[config.mk]
export PLATFORM = asap7
export DESIGN_NAME = instr_packer
export DESIGN_NICKNAME = d
export VERILOG_FILES = /design/src/rtl/rv_pkg.sv /design/src/rtl/instr_pack_comb.sv /design/src/rtl/instr_packer.sv
export SDC_FILE = /design/constraint.sdc
export NUM_CORES = 1
export LEC_CHECK = 0
export BUFFER_PORTS_ARGS = -buffer_cell BUFx2_ASAP7_75t_R
export CAP_MARGIN = 15
export CORE_MARGIN = 1
export CORE_UTILIZATION = 55
export CORNER = WC
export DETAILED_ROUTE_END_ITERATION = 10
export MAX_ROUTING_LAYER = M5
export PLACE_DENSITY = 0.79
export RECOVER_POWER = 25
export SLEW_MARGIN = 15
export SYNTH_ARGS = -nofsm -noshare
export SYNTH_HDL_FRONTEND = slang
export SYNTH_SLANG_ARGS = --single-unit
[constraint.sdc]
# times in ps, capacitances in fF
create_clock -name clk -period 750 [get_ports clk]
set_input_delay 187.5 -clock clk [delete_from_list [all_inputs] [get_ports clk]]
set_output_delay 187.5 -clock clk [all_outputs]
set_load 0.5 [all_outputs]
[src/rtl/rv_pkg.sv]
// Shared RV32I encoding definitions: opcode constants, instruction formats,
// the field bundle presented to the packer, and the packer FIFO entry.
package rv_pkg;

  localparam logic [6:0] OP_R      = 7'b0110011;
  localparam logic [6:0] OP_IMM    = 7'b0010011;
  localparam logic [6:0] OP_LOAD   = 7'b0000011;
  localparam logic [6:0] OP_JALR   = 7'b1100111;
  localparam logic [6:0] OP_STORE  = 7'b0100011;
  localparam logic [6:0] OP_BRANCH = 7'b1100011;
  localparam logic [6:0] OP_LUI    = 7'b0110111;
  localparam logic [6:0] OP_AUIPC  = 7'b0010111;
  localparam logic [6:0] OP_JAL    = 7'b1101111;

  typedef enum logic [2:0] {
    FMT_R,
    FMT_I,
    FMT_S,
    FMT_B,
    FMT_U,
    FMT_J,
    FMT_BAD
  } fmt_t;

  typedef struct packed {
    logic [6:0]  opcode;
    logic [4:0]  rd;
    logic [2:0]  funct3;
    logic [4:0]  rs1;
    logic [4:0]  rs2;
    logic [6:0]  funct7;
    logic [31:0] imm;
  } instr_fields_t;

  typedef struct packed {
    logic [31:0] instr;
    logic        err;
  } fifo_entry_t;

  function automatic fmt_t opcode_fmt(input logic [6:0] opcode);
    fmt_t fmt;
    case (opcode)
      OP_R:                      fmt = FMT_R;
      OP_IMM, OP_LOAD, OP_JALR:  fmt = FMT_I;
      OP_STORE:                  fmt = FMT_S;
      OP_BRANCH:                 fmt = FMT_B;
      OP_LUI, OP_AUIPC:          fmt = FMT_U;
      OP_JAL:                    fmt = FMT_J;
      default:                   fmt = FMT_BAD;
    endcase
    return fmt;
  endfunction

endpackage

[src/rtl/instr_pack_comb.sv]
// Combinational RV32I encoder: places register fields and the immediate into
// the instruction word and flags immediates that do not fit the format.
module instr_pack_comb
  import rv_pkg::*;
(
  input  instr_fields_t fields,
  output logic [31:0]   instr,
  output logic          err
);

  logic [31:0] imm;
  logic        is_shift;

  assign imm      = fields.imm;
  assign is_shift = (fields.opcode == OP_IMM) &&
                    ((fields.funct3 == 3'b001) || (fields.funct3 == 3'b101));

  // NOTE: every output gets a default before the case so no path leaves it
  // unassigned, which would otherwise infer a latch.
  always_comb begin
    instr = '0;
    err   = 1'b0;
    case (opcode_fmt(fields.opcode))
      FMT_R: begin
        instr = {fields.funct7, fields.rs2, fields.rs1, fields.funct3,
                 fields.rd, fields.opcode};
      end
      FMT_I: begin
        if (is_shift) begin
          instr = {fields.funct7, imm[4:0], fields.rs1, fields.funct3,
                   fields.rd, fields.opcode};
          err   = |imm[31:5];
        end else begin
          instr = {imm[11:0], fields.rs1, fields.funct3, fields.rd, fields.opcode};
          err   = !((&imm[31:11]) || !(|imm[31:11]));
        end
      end
      FMT_S: begin
        instr = {imm[11:5], fields.rs2, fields.rs1, fields.funct3,
                 imm[4:0], fields.opcode};
        err   = !((&imm[31:11]) || !(|imm[31:11]));
      end
      FMT_B: begin
        instr = {imm[12], imm[10:5], fields.rs2, fields.rs1, fields.funct3,
                 imm[4:1], imm[11], fields.opcode};
        err   = !((&imm[31:12]) || !(|imm[31:12])) || imm[0];
      end
      FMT_U: begin
        instr = {imm[31:12], fields.rd, fields.opcode};
        err   = |imm[11:0];
      end
      FMT_J: begin
        instr = {imm[20], imm[10:1], imm[11], imm[19:12], fields.rd, fields.opcode};
        err   = !((&imm[31:20]) || !(|imm[31:20])) || imm[0];
      end
      default: begin
        instr = '0;
        err   = 1'b1;
      end
    endcase
  end

endmodule

[src/rtl/instr_packer.sv]
// Instruction packer: encodes field bundles, queues them in a small FIFO and
// streams words to imem with an auto-incrementing address and error count.
module instr_packer
  import rv_pkg::*;
#(
  parameter int                DEPTH     = 2,
  parameter int                ADDR_W    = 10,
  parameter logic [ADDR_W-1:0] BASE_ADDR = '0
) (
  input  logic              clk,
  input  logic              rst,
  input  logic              start,
  input  logic              in_valid,
  output logic              in_ready,
  input  logic [6:0]        in_opcode,
  input  logic [4:0]        in_rd,
  input  logic [2:0]        in_funct3,
  input  logic [4:0]        in_rs1,
  input  logic [4:0]        in_rs2,
  input  logic [6:0]        in_funct7,
  input  logic [31:0]       in_imm,
  output logic              out_valid,
  input  logic              out_ready,
  output logic [31:0]       out_instr,
  output logic              out_err,
  output logic [ADDR_W-1:0] out_addr,
  output logic [7:0]        err_count
);

  localparam int PTR_W = $clog2(DEPTH);
  localparam int CNT_W = PTR_W + 1;

  instr_fields_t fields;
  fifo_entry_t   enc_entry;
  fifo_entry_t   head;
  fifo_entry_t   mem_q [DEPTH];

  logic [PTR_W-1:0]  wr_ptr_q, wr_ptr_d;
  logic [PTR_W-1:0]  rd_ptr_q, rd_ptr_d;
  logic [CNT_W-1:0]  count_q, count_d;
  logic [ADDR_W-1:0] addr_q, addr_d;
  logic [7:0]        err_count_q, err_count_d;
  logic              full, empty, push, pop;

  assign fields = '{opcode: in_opcode, rd: in_rd, funct3: in_funct3, rs1: in_rs1,
                    rs2: in_rs2, funct7: in_funct7, imm: in_imm};

  instr_pack_comb u_pack (
    .fields (fields),
    .instr  (enc_entry.instr),
    .err    (enc_entry.err)
  );

  assign full      = (count_q == CNT_W'(DEPTH));
  assign empty     = (count_q == '0);
  assign in_ready  = !full && !start;
  assign push      = in_valid && in_ready;
  assign out_valid = !empty;
  assign pop       = out_valid && out_ready;

  // Storage is never reset, so the head is masked to give zeros while empty.
  assign head      = mem_q[rd_ptr_q];
  assign out_instr = out_valid ? head.instr : '0;
  assign out_err   = out_valid && head.err;
  assign out_addr  = addr_q;
  assign err_count = err_count_q;

  always_comb begin
    wr_ptr_d    = wr_ptr_q;
    rd_ptr_d    = rd_ptr_q;
    count_d     = count_q;
    addr_d      = addr_q;
    err_count_d = err_count_q;
    if (start) begin
      wr_ptr_d    = '0;
      rd_ptr_d    = '0;
      count_d     = '0;
      addr_d      = BASE_ADDR;
      err_count_d = '0;
    end else begin
      if (push) wr_ptr_d = wr_ptr_q + PTR_W'(1);
      if (pop) begin
        rd_ptr_d = rd_ptr_q + PTR_W'(1);
        addr_d   = addr_q + ADDR_W'(1);
        if (out_err && (err_count_q != 8'hFF)) err_count_d = err_count_q + 8'd1;
      end
      count_d = count_q + CNT_W'(push) - CNT_W'(pop);
    end
  end

  // NOTE: sequential state uses non-blocking assignments so every flop samples
  // the pre-edge values regardless of statement order.
  always_ff @(posedge clk or posedge rst) begin
    if (rst) begin
      wr_ptr_q    <= '0;
      rd_ptr_q    <= '0;
      count_q     <= '0;
      addr_q      <= BASE_ADDR;
      err_count_q <= '0;
    end else begin
      wr_ptr_q    <= wr_ptr_d;
      rd_ptr_q    <= rd_ptr_d;
      count_q     <= count_d;
      addr_q      <= addr_d;
      err_count_q <= err_count_d;
    end
  end

  // NOTE: the FIFO array has no reset; occupancy is tracked by count_q and the
  // output is masked, so stale contents are never observable.
  always_ff @(posedge clk) begin
    if (push) mem_q[wr_ptr_q] <= enc_entry;
  end

endmodule

-- Word-level counts from Yosys, hierarchy flattened
Memories as Yosys holds them, arrays and structs flattened.
Cells that the tools add are included.
- bits in registers: 22
- memory bits (writable): 66
- bits of input ports: 69
- output and inout bits: 53
- logic and storage cells: 85
- memories kept: 1
- $add $sub $neg: 6
- eq/ne operators: 18
- muxes and demuxes: 18
- reductions and logical operators: 37
- memory list (memory ; depth ; bits a word ; rd ports ; clocked after memory_dff ; write ports ; line ; text):
    mem_q ; 2 ; 33 ; 1 ; 0 ; 1 ; instr_packer.sv:36 ; fifo_entry_t mem_q [DEPTH];
- operators with widths (cell ; number):
    $pmux W32 S6 ; 1
    $mux W32 ; 2
    $reduce_or A27 Y1 ; 1
    $mux W8 ; 3
    $reduce_or A12 Y1 ; 2
    $eq A7 B6 Y1 const B ; 3
    $eq A7 B7 Y1 const B ; 3
    $reduce_and A21 Y1 ; 1
    $reduce_or A21 Y1 ; 1
    $mux W10 ; 2
    $reduce_and A20 Y1 ; 1
    $reduce_or A20 Y1 ; 1
    $pmux W3 S6 ; 1
    $eq A7 B5 Y1 const B ; 2
    $reduce_and A12 Y1 ; 1
    $add A10 B1 Y10 const B ; 1
    $eq A3 B3 Y1 const B ; 3
    $logic_not A1 Y1 ; 9
    $add A8 B1 Y8 const B ; 1
    $ne A8 B8 Y1 const B ; 1
    $eq A7 B2 Y1 const B ; 1
    $mux W1 ; 7
    $eq A3 B1 Y1 const B ; 2
    $eq A3 B2 Y1 const B ; 2
    other kinds (14) ; 27

-- Logic depth before layout (Yosys ltp)
Gate-level depths: netlist of run 1.
- depth in word-level cells: 7
- mapped depth: 9
- gate-level depth less buffers: 6

-- Cells and area by module
Synthesis of run 1 repeated with hierarchy kept, for this count alone.
- cell total of the unflattened synthesis: 594
- area total of the unflattened synthesis: 74.110 um^2
- modules (own cells, without submodules) (module ; instances ; cells an instance ; area an instance (um^2) ; seq. area each (um^2)):
    instr_packer ; 1 ; 485 ; 62.330 ; 27.585
    instr_pack_comb ; 1 ; 109 ; 11.781 ; 0.000

-- Worst setup path after synthesis of run 1
Ideal clock, no wire load.
- path type: input port to flip-flop
- from: input port in_opcode[6]
- to: memory mem_q[0][0] in the netlist's numbering
- library setup time: 28.8 ps
- data arrival time: 483.0 ps
- data required time: 721.2 ps
- setup slack: 238.3 ps
- cell stages on the path: 9
- buffers on the path: 3
- path through: BUFx6f INVx2 AND4x1 BUFx6f OR5x1 BUFx6f NAND2x1 OR3x1 OA31x2
- longest elaborated chain between the ends: 5
- elaborated cells on any way between the ends: 21
- classes of those cells: 14 x eq/ne; 3 x mux; 4 x reduce/logical
- RTL lines (what ; line ; text):
    start: declaration ; instr_packer.sv:15 ; input logic [6:0] in_opcode,
    $eq A7 B2 Y1 (tied with other cells) ; rv_pkg.sv:42 ; case (opcode)
    $reduce_or A3 Y1 or $reduce_or A2 Y1 (tied branches) ; rv_pkg.sv:42 ;
    $pmux W3 S6 ; rv_pkg.sv:42 ;
    $eq A3 B3 Y1 (tied with other cells) ; instr_pack_comb.sv:23 ; case (opcode_fmt(fields.opcode))
    $pmux W1 S6 * ; instr_pack_comb.sv:23 ;
    end: declaration ; instr_packer.sv:36 ;
Every way passes the cells marked *; elsewhere a longest branch is shown, timed or not.

-- Worst setup path after layout of run 1
- from: register rd_ptr_q
- to: output port out_instr[15]
- longest elaborated chain between the ends: 2
- RTL lines (what ; line ; text):
    start: declaration ; instr_packer.sv:39 ; logic [PTR_W-1:0] rd_ptr_q, rd_ptr_d;
    start signal: assignment ; instr_packer.sv:102 ; rd_ptr_q <= rd_ptr_d;
    $mem_v2 Z2 W33 ; -- ;
    $mux W32 ; instr_packer.sv:63 ; assign out_instr = out_valid ? head.instr : '0;
    end: declaration ; instr_packer.sv:24 ; output logic [31:0] out_instr,
Every way passes these cells.

==> impl_results.md, run 1 <==
* Post-synthesis instance area at 73.3 um2
* Max VDD drop at approximately 1700 uV
* Actual transition at the worst max-transition pin at roughly 180 ps
* Tightest Hold Check Type: reg -> reg
* Unrepaired setup endpoints after global routing: no
* I/O Buffers at approximately 120
* Number of vias per cell at 7.26
* Arrival time of the worst setup path at 489 ps
* Count of synthesis-stage warnings from yosys at 1
* Worst Skew at approximately 7.9 ps
* Startpoint of the worst register-to-register path: count_q[0]
* Number of clock sinks seen by CTS at 86
* Clock root cell: BUFx4_ASAP7_75t_R
* Post-detailed-placement half-perimeter wirelength at approximately 1200 um
* Final sum of negative setup slack at 0 ps
* Number of rows created at floorplan at 42
* Final routed DRC violation total at 0
* Placeable core region at 130 um2
* Post-CTS repair timing setup buffer count at 0
* Insertion delay of the later-clocked pin in the worst-skew pair at 97 ps
* Most frequent cells after synthesis: NAND2x1_ASAP7_75t_R (79), DFFHQNx1_ASAP7_75t_R (64), BUFx2_ASAP7_75t_R (63)
* M4 wire length at 166 um
* Residual antenna-violating net count after detailed routing at 0
* Cell taking the most area after synthesis: DFFHQNx1_ASAP7_75t_R
* Count of instances resized after the clock tree is built at 0
* Number of H-tree levels at 3
* CP Buf/Inv Count at 2
* DRT M2 WL at 571 um
* CP Cell Sequence: BUFx3 > NAND2x1 > OA211x2 > BUFx2
* Final number of max-transition violations at 0
* Residual overflow from global routing at 0
* Uppermost routed layer: M5
* I/O pin total at 122
* Final hold violation count at 0
* Post-synthesis register bit count at 86
* Sequential cell area fraction in the yosys report at 0.368
* Final setup violation count at 0
* Number of nets in the finished design at 755
* 1st-pass router iterations at 6
* Starting DRC count in detailed routing at about 110
* Global-route wire length before repair at 2490 um
* Clock transition at the registers of the reported paths at 41 ps
* Post-synthesis cell count at 588
* Power density over the cells at 3850 nW/um2
* Placement-stage worst setup slack at 150 ps
* Standby leakage power at 977 nW
* Shortest clock period the worst path allows after layout at approximately 680 ps
* Async SR Flop Fraction at 0.256
* Netlist cell types at 37
* Most instantiated library cell after synthesis: NAND2x1_ASAP7_75t_R
* First element of the critical path: rd_ptr_q
* Final critical-path setup slack at roughly 73 ps
* Req. time, crit path at roughly 560 ps
* Category of the worst setup path launch point: register
* Status: completed
* Post-route fraction of the period consumed by the critical path at 0.902
* Maximum number of pins on one net before global-route repair at 37
* Top FF cell, synth: DFFHQNx1_ASAP7_75t_R
* Global-route usage over all layers at 0.139
* Post-detailed-routing wire length at 1580 um
* Vias in the first global route at around 5300
* Crit-path max cell delay at 163 ps
* Worst-path maximum fanout at 30
* Most area-consuming cells after synthesis: DFFHQNx1_ASAP7_75t_R (25%), DFFASRHQNx1_ASAP7_75t_R (11%), NAND2x1_ASAP7_75t_R (9.4%), OA21x2_ASAP7_75t_R (8.5%), BUFx2_ASAP7_75t_R (6.3%)
* Average wire length per cell after detail routing at 2.04 um
* Endpoint class of the critical path: output pin
* Buffer levels on the longest clock path at 2
* Ant diodes at 0
* Die Footprint at approximately 180 um2
* Peak clock frequency supported by timing at 1480 MHz
* Chip height at 13.5 um
* Maximum capacitance violations at 0
* Weighted congestion at the end of routability-driven global placement at between 0.6 and 0.7
* Hold Buf Count CTS at 0
* Routed via count at 5626
* Starting Density at 0.562
* Rel. slew slack at 0.443
* Die width at 13.5 um
* Worst setup path category: reg -> out
* Slowest cell on crit path: DFFASRHQNx1_ASAP7_75t_R
* Total length of routed M3 wires at 744 um
* Area growth from synthesis to layout at 12.9%
* Area share of the largest cell type after synthesis at 0.255
* Average instance area after synthesis at around 0.12 um2
* CTS buffer count at 9
* Clock tree from TritonCTS: done
* Fraction of final layout cells sized beyond drive strength 1 at 0.438
* Family with the most delay on the worst path: flip-flops
* Startpoint of the tightest hold check path: mem_q[0][3]
report_power, final:
group	switching, mW	internal [mW]
Clock	0.0380	0.0208
Combinational	0.0476	0.0650
Sequential	0.0133	0.133
Total	0.0990	0.219
state kept, by name (all words and copies together), names as in the netlist:
signal,count
mem_q,64
out_addr,10
err_count,8
count_q,2
rd_ptr_q,1
wr_ptr_q,1
stage by stage:
| step | hold slack (ps) | cell area (um2) | utilization | power [mW] | std cells |
|---|---|---|---|---|---|
| after CTS | 82.9 | 82.8 | 0.635 | 0.320 | 775 |
| after floorplan | 79.4 | 74.2 | - | 0.247 | 609 |
| final | 82.4 | 82.8 | 0.635 | 0.319 | 775 |
| after detailed placement | 83.2 | 81.3 | 0.623 | 0.263 | 759 |
| after global placement | 82.2 | 81.3 | 0.623 | 0.262 | 759 |
| after global routing | 86.5 | 82.8 | 0.635 | 0.331 | 775 |
cell families (layout without fill, tap and decap cells):
family | count (synthesis) | in the layout | synth area share
buf+inv | 130 | 212 | 0.109
compound gates | 176 | 176 | 0.265
flops | 86 | 86 | 0.368
simple gates | 187 | 187 | 0.239
other cells | 1 | 22 | 0.000597
xor+xnor | 8 | 8 | 0.0179
layout by cell type, fill, tap and decap left out, drive strengths merged:
cell type,count
AND2,21
AND3,18
AND4,12
AND5,2
AO21,44
AO22,10
AO221,2
AO222,10
AO32,1
AOI21,4
AOI211,1
AOI22,1
BUF,143
DFFASRHQN,22
DFFHQN,64
INV,69
NAND2,81
NAND3,2
NOR2,7
NOR3,3
OA21,61
OA211,37
OA31,2
OAI21,3
OR2,12
OR3,13
OR4,11
OR5,5
TIEHI,22
XNOR2,8
layout make-up:
class | instances | area [um2]
Clock buffer | 9 | 0.919
Clock inverter | 7 | 0.598
Tie cell | 22 | 0.962
Multi-Input combinational cell | 371 | 38.3
Timing Repair Buffer | 134 | 9.81
Sequential cell | 86 | 27.0
Fill cell | 746 | 47.7
Tap cell | 84 | 2.45
Inverter | 62 | 2.73
layer usage:
layer,up-vias,GRT usage
M1,2173,-
M2,2946,0.239
M3,411,0.209
M4,96,0.0305
M5,0,0.0459
M6,0,-
M7,-,-
worst paths after layout:
| kind | cells after the start | slack, ps | to |
|---|---|---|---|
| setup reg to reg | 6 | 250 | mem_q[1][2] |
| setup / recovery | 4 | 73 | out_instr[15] |
| hold / removal | 1 | 82 | mem_q[0][3] |
| max in group asynchronous | 3 | 562 | rd_ptr_q |
| hold reg to reg | 1 | 82 | mem_q[0][3] |
| min in group asynchronous | 3 | 143 | out_addr[6] |
Power figures use the tool's default switching activity.
==> inputs of run 2 (changes only) <==
--- a/config.mk
+++ b/config.mk
@@ -14,6 +14,7 @@
 export MAX_ROUTING_LAYER = M5
 export PLACE_DENSITY = 0.79
 export RECOVER_POWER = 25
+export REMOVE_ABC_BUFFERS = 1
 export SLEW_MARGIN = 15
 export SYNTH_ARGS = -nofsm -noshare
 export SYNTH_HDL_FRONTEND = slang
==> run 2 against run 1 <==
  * Non-clock buffer count down 1
  * Flip-flop and latch count unchanged
  * First-iteration DRC count increased by 39%
  * Via count grew 1.3%
  * Clock power increased by 31%
  * Final area up 0.79%
  * Largest cell class unchanged
  * Highest routed layer unchanged
==> impl_results.md, run 2 (same netlist as run 1, synthesis figures left out) <==
* Post-DP Area at 81.3 um2 (about the same)
* Req. time, crit path at 563 ps (about the same)
* I/O pin total at 122 (unchanged)
* Die width at 13.5 um (unchanged)
* Largest Register: mem_q
* Hold path cells at 1 (unchanged)
* Number of H-tree levels at 3 (unchanged)
* Internal portion of total power at 240 uW (+9.9%)
* 1st-pass router iterations at 4 (-2)
* Fraction of final layout cells sized beyond drive strength 1 at 0.436 (-0.00226)
* Worst-path maximum fanout at 20 (-33%)
* Commonest non-fill, non-tap cell in the layout: BUFx2_ASAP7_75t_R
* Residual overflow from global routing at 0 (unchanged)
* M4 wire length at 166 um (unchanged)
* Maximum number of pins on one net before global-route repair at 65 (+76%)
* Peak clock frequency supported by timing at 1490 MHz (+1.1%)
* CTS buffer count at 9 (unchanged)
* Status: completed
* Category of the worst setup path launch point: register
* Destination of the worst hold path: mem_q[0][3]
* Standby leakage power at 994 nW (+1.7%)
* Arrival time of the worst setup path at 482 ps (-8 ps)
* Clock tree from TritonCTS: done
* Final routed DRC violation total at 0 (unchanged)
* Post-detailed-placement half-perimeter wirelength at 1220 um (+3.5%)
* Number of vias per cell at 7.37 (+1.5%)
* Global-route usage over all layers at 0.142 (+0.00224)
* Count of instances resized after the clock tree is built at 0 (unchanged)
* Die Footprint at 183 um2 (unchanged)
* Final number of max-transition violations at 0 (unchanged)
* Post-CTS repair timing setup buffer count at 0 (unchanged)
* Weighted congestion at the end of routability-driven global placement at 0.623 (+1.3%)
* Total length of routed M3 wires at 775 um (+4.2%)
* Worst setup path category: reg -> out
* Number of clock sinks seen by CTS at 86 (unchanged)
* Worst Skew at 6.14 ps (-1.78 ps)
* Actual transition at the worst max-transition pin at 302 ps (+124 ps)
* Shortest clock period the worst path allows after layout at 669 ps (-7.57 ps)
* Starting DRC count in detailed routing at 149 (+39%)
* DRT M2 WL at 586 um (+2.6%)
* Routed via count at 5701 (+1.3%)
* Post-detailed-routing wire length at 1610 um (+2.0%)
* Switching share of power at 0.286 (-0.0246)
* Hold Buf Count CTS at 0 (unchanged)
* Maximum capacitance violations at 0 (unchanged)
* Combinational cell fraction of total power at 0.340 (-0.016)
* Number of nets in the finished design at 754 (-0.13%)
* Residual antenna-violating net count after detailed routing at 0 (unchanged)
* Largest register FFs at 64 (unchanged)
* Average wire length per cell after detail routing at 2.08 um (+2.1%)
* Clock root cell: BUFx4_ASAP7_75t_R
* Power density over the cells at 4050 nW/um2 (+5.2%)
* Worst R2R Path Depth at 5 (-1)
* Area growth from synthesis to layout at 13.8%
* Vias in the first global route at 5418 (+1.6%)
* Endpoint class of the critical path: output pin
* Final setup violation count at 0 (unchanged)
* Number of fillers in the final layout at 704 (-5.6%)
* Number of rows created at floorplan at 42 (unchanged)
* Chip height at 13.5 um (unchanged)
* Startpoint of the tightest hold check path: mem_q[0][3]
* Minimum setup slack among reg-to-reg paths at 174 ps (-76 ps)
* Starting Density at 0.562 (unchanged)
* Final hold violation count at 0 (unchanged)
* Switching power total at 96.6 uW (-2.4%)
* Max VDD drop at 1720 uV (+3.8%)
* Part of the total power dissipated in sequential elements at 0.432 (-0.028)
* Insertion delay of the later-clocked pin in the worst-skew pair at 95 ps (-2 ps)
* Finished Cell Area at 83.4 um2 (+0.79%)
* Global-route wire length before repair at 2540 um (+2.3%)
* Ant diodes at 0 (unchanged)
* RR Endpoint: mem_q[0][12]
* Buffer levels on the longest clock path at 2 (unchanged)
* Placeable core region at 130 um2 (unchanged)
* Startpoint of the worst register-to-register path: count_q[0]
* Unrepaired setup endpoints after global routing: no
* Tightest Hold Check Type: reg -> reg
* Clock power frac at 0.228 (+0.043)
* Post-route fraction of the period consumed by the critical path at 0.892 (-0.0101)
* Final sum of negative setup slack at 0 ps (unchanged)
* I/O Buffers at 121 (unchanged)
* Top library cells by usage in the layout, fill and taps aside: BUFx2_ASAP7_75t_R (130), NAND2x1_ASAP7_75t_R (80), DFFHQNx1_ASAP7_75t_R (64)
* Clock transition at the registers of the reported paths at 38 ps (-3 ps)
* Rel. slew slack at 0.0548 (-0.388)
==> run 2: cell types whose count changed in the layout (fill, tap and decap cells not counted), sizes merged <==
cell	previous run	this run
INV	69	63
BUF	143	148
==> run 2: final cells by class <==
| cell class | count | area, um2 | share of cell area |
|---|---|---|---|
| Tap cell | 84 | 2.45 | 0.0294 |
| Timing Repair Buffer | 133 | 9.87 | 0.118 |
| Inverter | 62 | 2.73 | 0.0327 |
| Clock inverter | 1 | 0.0729 | 0.000874 |
| Sequential cell | 86 | 27.0 | 0.324 |
| Tie cell | 22 | 0.962 | 0.0115 |
| Multi-Input combinational cell | 371 | 38.2 | 0.458 |
| Clock buffer | 15 | 2.10 | 0.0252 |
==> run 2: stage by stage <==
step / util / std cells / hold slack, ps / setup slack, ps / power (mW)
3_5_place_dp: 0.623 / 758 / 82.9 / 155 / 0.264
5_1_grt: 0.640 / 774 / 87.0 / 57.2 / 0.349
3_3_place_gp: 0.623 / 758 / 81.5 / 165 / 0.262
4_1_cts: 0.640 / 774 / 83.1 / 79.1 / 0.338
2_1_floorplan: - / 541 / 79.4 / 2.65 / 0.236
6_report: 0.640 / 774 / 82.8 / 80.9 / 0.338
==> run 2: routing by layer <==
metal,GRT usage,part of all wire
M3,0.216,0.48
M7,-,0
M2,0.242,0.36
M6,-,0
M5,0.0399,0.052
M4,0.0329,0.10
==> run 2: worst max path at each step <==
| stage | start | cells after the start | to |
|---|---|---|---|
| final | count_q[1] | 4 | out_instr[3] |
| after global routing | count_q[1] | 4 | out_instr[3] |
| after CTS | count_q[1] | 4 | out_instr[3] |
| after detailed placement | in_opcode[2] | 7 | mem_q[0][18] |
| after global placement | in_opcode[2] | 7 | mem_q[0][17] |
| after floorplan | rd_ptr_q | 6 | err_count[5] |
==> run 2: critical path, cell delays in order, from the launching register on <==
cell,delay (ps)
DFFASRHQNx1_ASAP7_75t_R,133
NAND2x2_ASAP7_75t_R,81
BUFx2_ASAP7_75t_R,80
OA211x2_ASAP7_75t_R,58
BUFx2_ASAP7_75t_R,30
==> run 2: power groups by stage <==
stage / logic [mW] / registers (mW) / clock network, mW
finish: 0.115 / 0.146 / 0.0771
global route: 0.121 / 0.147 / 0.0805
detailed placement: 0.114 / 0.150 / 0
global placement: 0.113 / 0.149 / 0
floorplan: 0.0839 / 0.152 / 0
CTS: 0.115 / 0.146 / 0.0772
==> inputs of run 3 (changes only) <==
--- a/config.mk
+++ b/config.mk
@@ -8,13 +8,12 @@
 export BUFFER_PORTS_ARGS = -buffer_cell BUFx2_ASAP7_75t_R
 export CAP_MARGIN = 15
 export CORE_MARGIN = 1
-export CORE_UTILIZATION = 55
+export CORE_UTILIZATION = 50
 export CORNER = WC
 export DETAILED_ROUTE_END_ITERATION = 10
 export MAX_ROUTING_LAYER = M5
-export PLACE_DENSITY = 0.79
+export PLACE_DENSITY = 0.73
 export RECOVER_POWER = 25
-export REMOVE_ABC_BUFFERS = 1
 export SLEW_MARGIN = 15
 export SYNTH_ARGS = -nofsm -noshare
 export SYNTH_HDL_FRONTEND = slang
==> run 3 against run 2 <==
  * Fmax grew 1.1%
  * Wire length shrank 1.9%
  * Highest routed layer unchanged
  * Final area is essentially flat
  * Clock skew grew 1.0 ps
==> impl_results.md, run 3 (same netlist as run 1, synthesis figures left out) <==
* Placeable core region at 143 um2 (+9.7%)
* Largest register FFs at 64 (unchanged)
* Commonest non-fill, non-tap cell in the layout: BUFx2_ASAP7_75t_R
* Starting Density at 0.512 (-0.0496)
* Category of the worst setup path launch point: register
* Die Footprint at 199 um2 (+8.5%)
* Post-detailed-routing wire length at 1580 um (-1.9%)
* Tightest Hold Check Type: reg -> reg
* M3 routing resource usage after global routing at 0.184 (-0.0314)
* Final number of max-transition violations at 0 (unchanged)
* I/O Buffers at 121 (unchanged)
* Slowest cell on crit path: DFFASRHQNx1_ASAP7_75t_R
* Unrepaired setup endpoints after global routing: no
* Die width at 14.1 um (+4.2%)
* Worst Skew at 7.14 ps (+1.00 ps)
* Fraction of final layout cells sized beyond drive strength 1 at 0.438 (+0.00163)
* CTS buffer count at 9 (unchanged)
* Finished Cell Area at 83.5 um2 (about the same)
* Largest Register: mem_q
* Number of vias per cell at 7.21 (-2.1%)
* Residual antenna-violating net count after detailed routing at 0 (unchanged)
* Actual transition at the worst max-transition pin at 206 ps (-96.5 ps)
* Count of instances resized after the clock tree is built at 0 (unchanged)
* Placement-stage worst setup slack at 143 ps (-12.3 ps)
* Maximum number of pins on one net before global-route repair at 34 (-48%)
* Post-layout power at 327 uW (-3.2%)
* Power density over the cells at 3910 nW/um2 (-3.3%)
* Number of clock sinks seen by CTS at 86 (unchanged)
* Weighted congestion at the end of routability-driven global placement at 0.623 (about the same)
* Routed via count at 5624 (-1.4%)
* Req. time, crit path at 563 ps (about the same)
* Final critical-path setup slack at 87.9 ps (+6.98 ps)
* Worst-path maximum fanout at 30 (+50%)
* Rel. slew slack at 0.356 (+0.302)
* Global-route wire length before repair at 2500 um (-1.7%)
* Standby leakage power at 988 nW (-0.58%)
* Top library cells by usage in the layout, fill and taps aside: BUFx2_ASAP7_75t_R (130), NAND2x1_ASAP7_75t_R (80), DFFHQNx1_ASAP7_75t_R (64)
* 1st-pass router iterations at 4 (unchanged)
* Crit-path max cell delay at 174 ps (+42 ps)
* I/O pin total at 122 (unchanged)
* Hold Buf Count CTS at 0 (unchanged)
* Peak clock frequency supported by timing at 1510 MHz (+1.1%)
* Register Area at 27.0 um2 (unchanged)
* Ant diodes at 0 (unchanged)
* M2 routing resource usage after global routing at 0.230 (-0.0128)
* Worst setup path category: reg -> out
* Status: completed
* Residual overflow from global routing at 0 (unchanged)
* Final Non-Filler Cells at 780 (+0.78%)
* CP Cell Sequence: BUFx6f > NAND2x1 > OA211x2 > BUFx2
* Maximum capacitance violations at 0 (unchanged)
* Clock transition at the registers of the reported paths at 44 ps (+6 ps)
* Clock root cell: BUFx4_ASAP7_75t_R
* Post-DP Area at 81.6 um2 (+0.34%)
* Final setup violation count at 0 (unchanged)
* Final routed DRC violation total at 0 (unchanged)
* Area growth from synthesis to layout at 13.9% (about the same)
* Family with the most delay on the worst path: flip-flops
* Placed instance count at 764 (+0.79%)
* Post-CTS repair timing setup buffer count at 0 (unchanged)
* Multi-input gate area in the final layout at 38.2 um2 (unchanged)
* Starting DRC count in detailed routing at 134 (-10%)
* Shortest clock period the worst path allows after layout at 662 ps (-6.98 ps)
* Endpoint class of the critical path: output pin
* Most utilized layer in the global route result: M2
* M4 routing resource usage after global routing at 0.0261 (-0.00680)
* CP Buf/Inv Count at 2 (unchanged)
* Arrival time of the worst setup path at 475 ps (-7 ps)
* Number of nets in the finished design at 756 (+0.27%)
* Number of H-tree levels at 3 (unchanged)
* Average wire length per cell after detail routing at 2.03 um (-2.6%)
* Vias in the first global route at 5303 (-2.1%)
* Chip height at 14.1 um (+4.2%)
* Number of fillers in the final layout at 786 (+12%)
* Final core occ at 0.584 (-0.0560)
* Final sum of negative setup slack at 0 ps (unchanged)
* Number of rows created at floorplan at 44 (+4.8%)
* Clock tree from TritonCTS: done
* Max VDD drop at 1170 uV (-32%)
* Post-detailed-placement half-perimeter wirelength at 1210 um (-0.74%)
* Insertion delay of the later-clocked pin in the worst-skew pair at 97 ps (+2 ps)
* Buffer levels on the longest clock path at 2 (unchanged)
* Post-route fraction of the period consumed by the critical path at 0.883 (-0.00930)
* Final hold violation count at 0 (unchanged)
* Worst hold margin at 82.0 ps (-0.869 ps)
* Global-route usage over all layers at 0.128 (-0.0137)
[run 3: changes by cell type in the layout (fill, tap and decap cells not counted), moves of 2 or more]
cell               previous run  this run
BUFx8_ASAP7_75t_R             2         0
BUFx3_ASAP7_75t_R             1         3
BUFx5_ASAP7_75t_R             2         0
INVx5_ASAP7_75t_R             0         3
[run 3: metal layers]
layer / wire length (um) / vias up
M5: 92 / 0
M6: 0 / 0
M7: 0 / -
M3: 725 / 362
M2: 615 / 3006
M1: - / 2176
M4: 148 / 80
[run 3: final timing paths]
check                            startpoint            end  slack (ps)  cells after the start
max in group asynchronous               rst   err_count[0]         564                      3
worst max-delay path               rd_ptr_q  out_instr[18]          88                      4
worst min-delay path            mem_q[0][3]    mem_q[0][3]          82                      1
worst min register to register  mem_q[0][3]    mem_q[0][3]          82                      1
worst max register to register   count_q[0]   mem_q[0][20]         213                      5
min in group asynchronous               rst    out_addr[7]         142                      3
[run 3: power by group]
group          internal (mW)  total (mW)  switching (mW)
combinational         0.0654       0.114          0.0478
sequential             0.133       0.146          0.0133
clock                 0.0256      0.0665          0.0409
[run 3: cell type report]
type | count | share of cell area
Timing Repair Buffer | 135 | 0.120
Clock buffer | 10 | 0.0134
Tap cell | 88 | 0.0307
Inverter | 62 | 0.0327
Multi-Input combinational cell | 371 | 0.458
Sequential cell | 86 | 0.323
Tie cell | 22 | 0.0115
Clock inverter | 6 | 0.00995
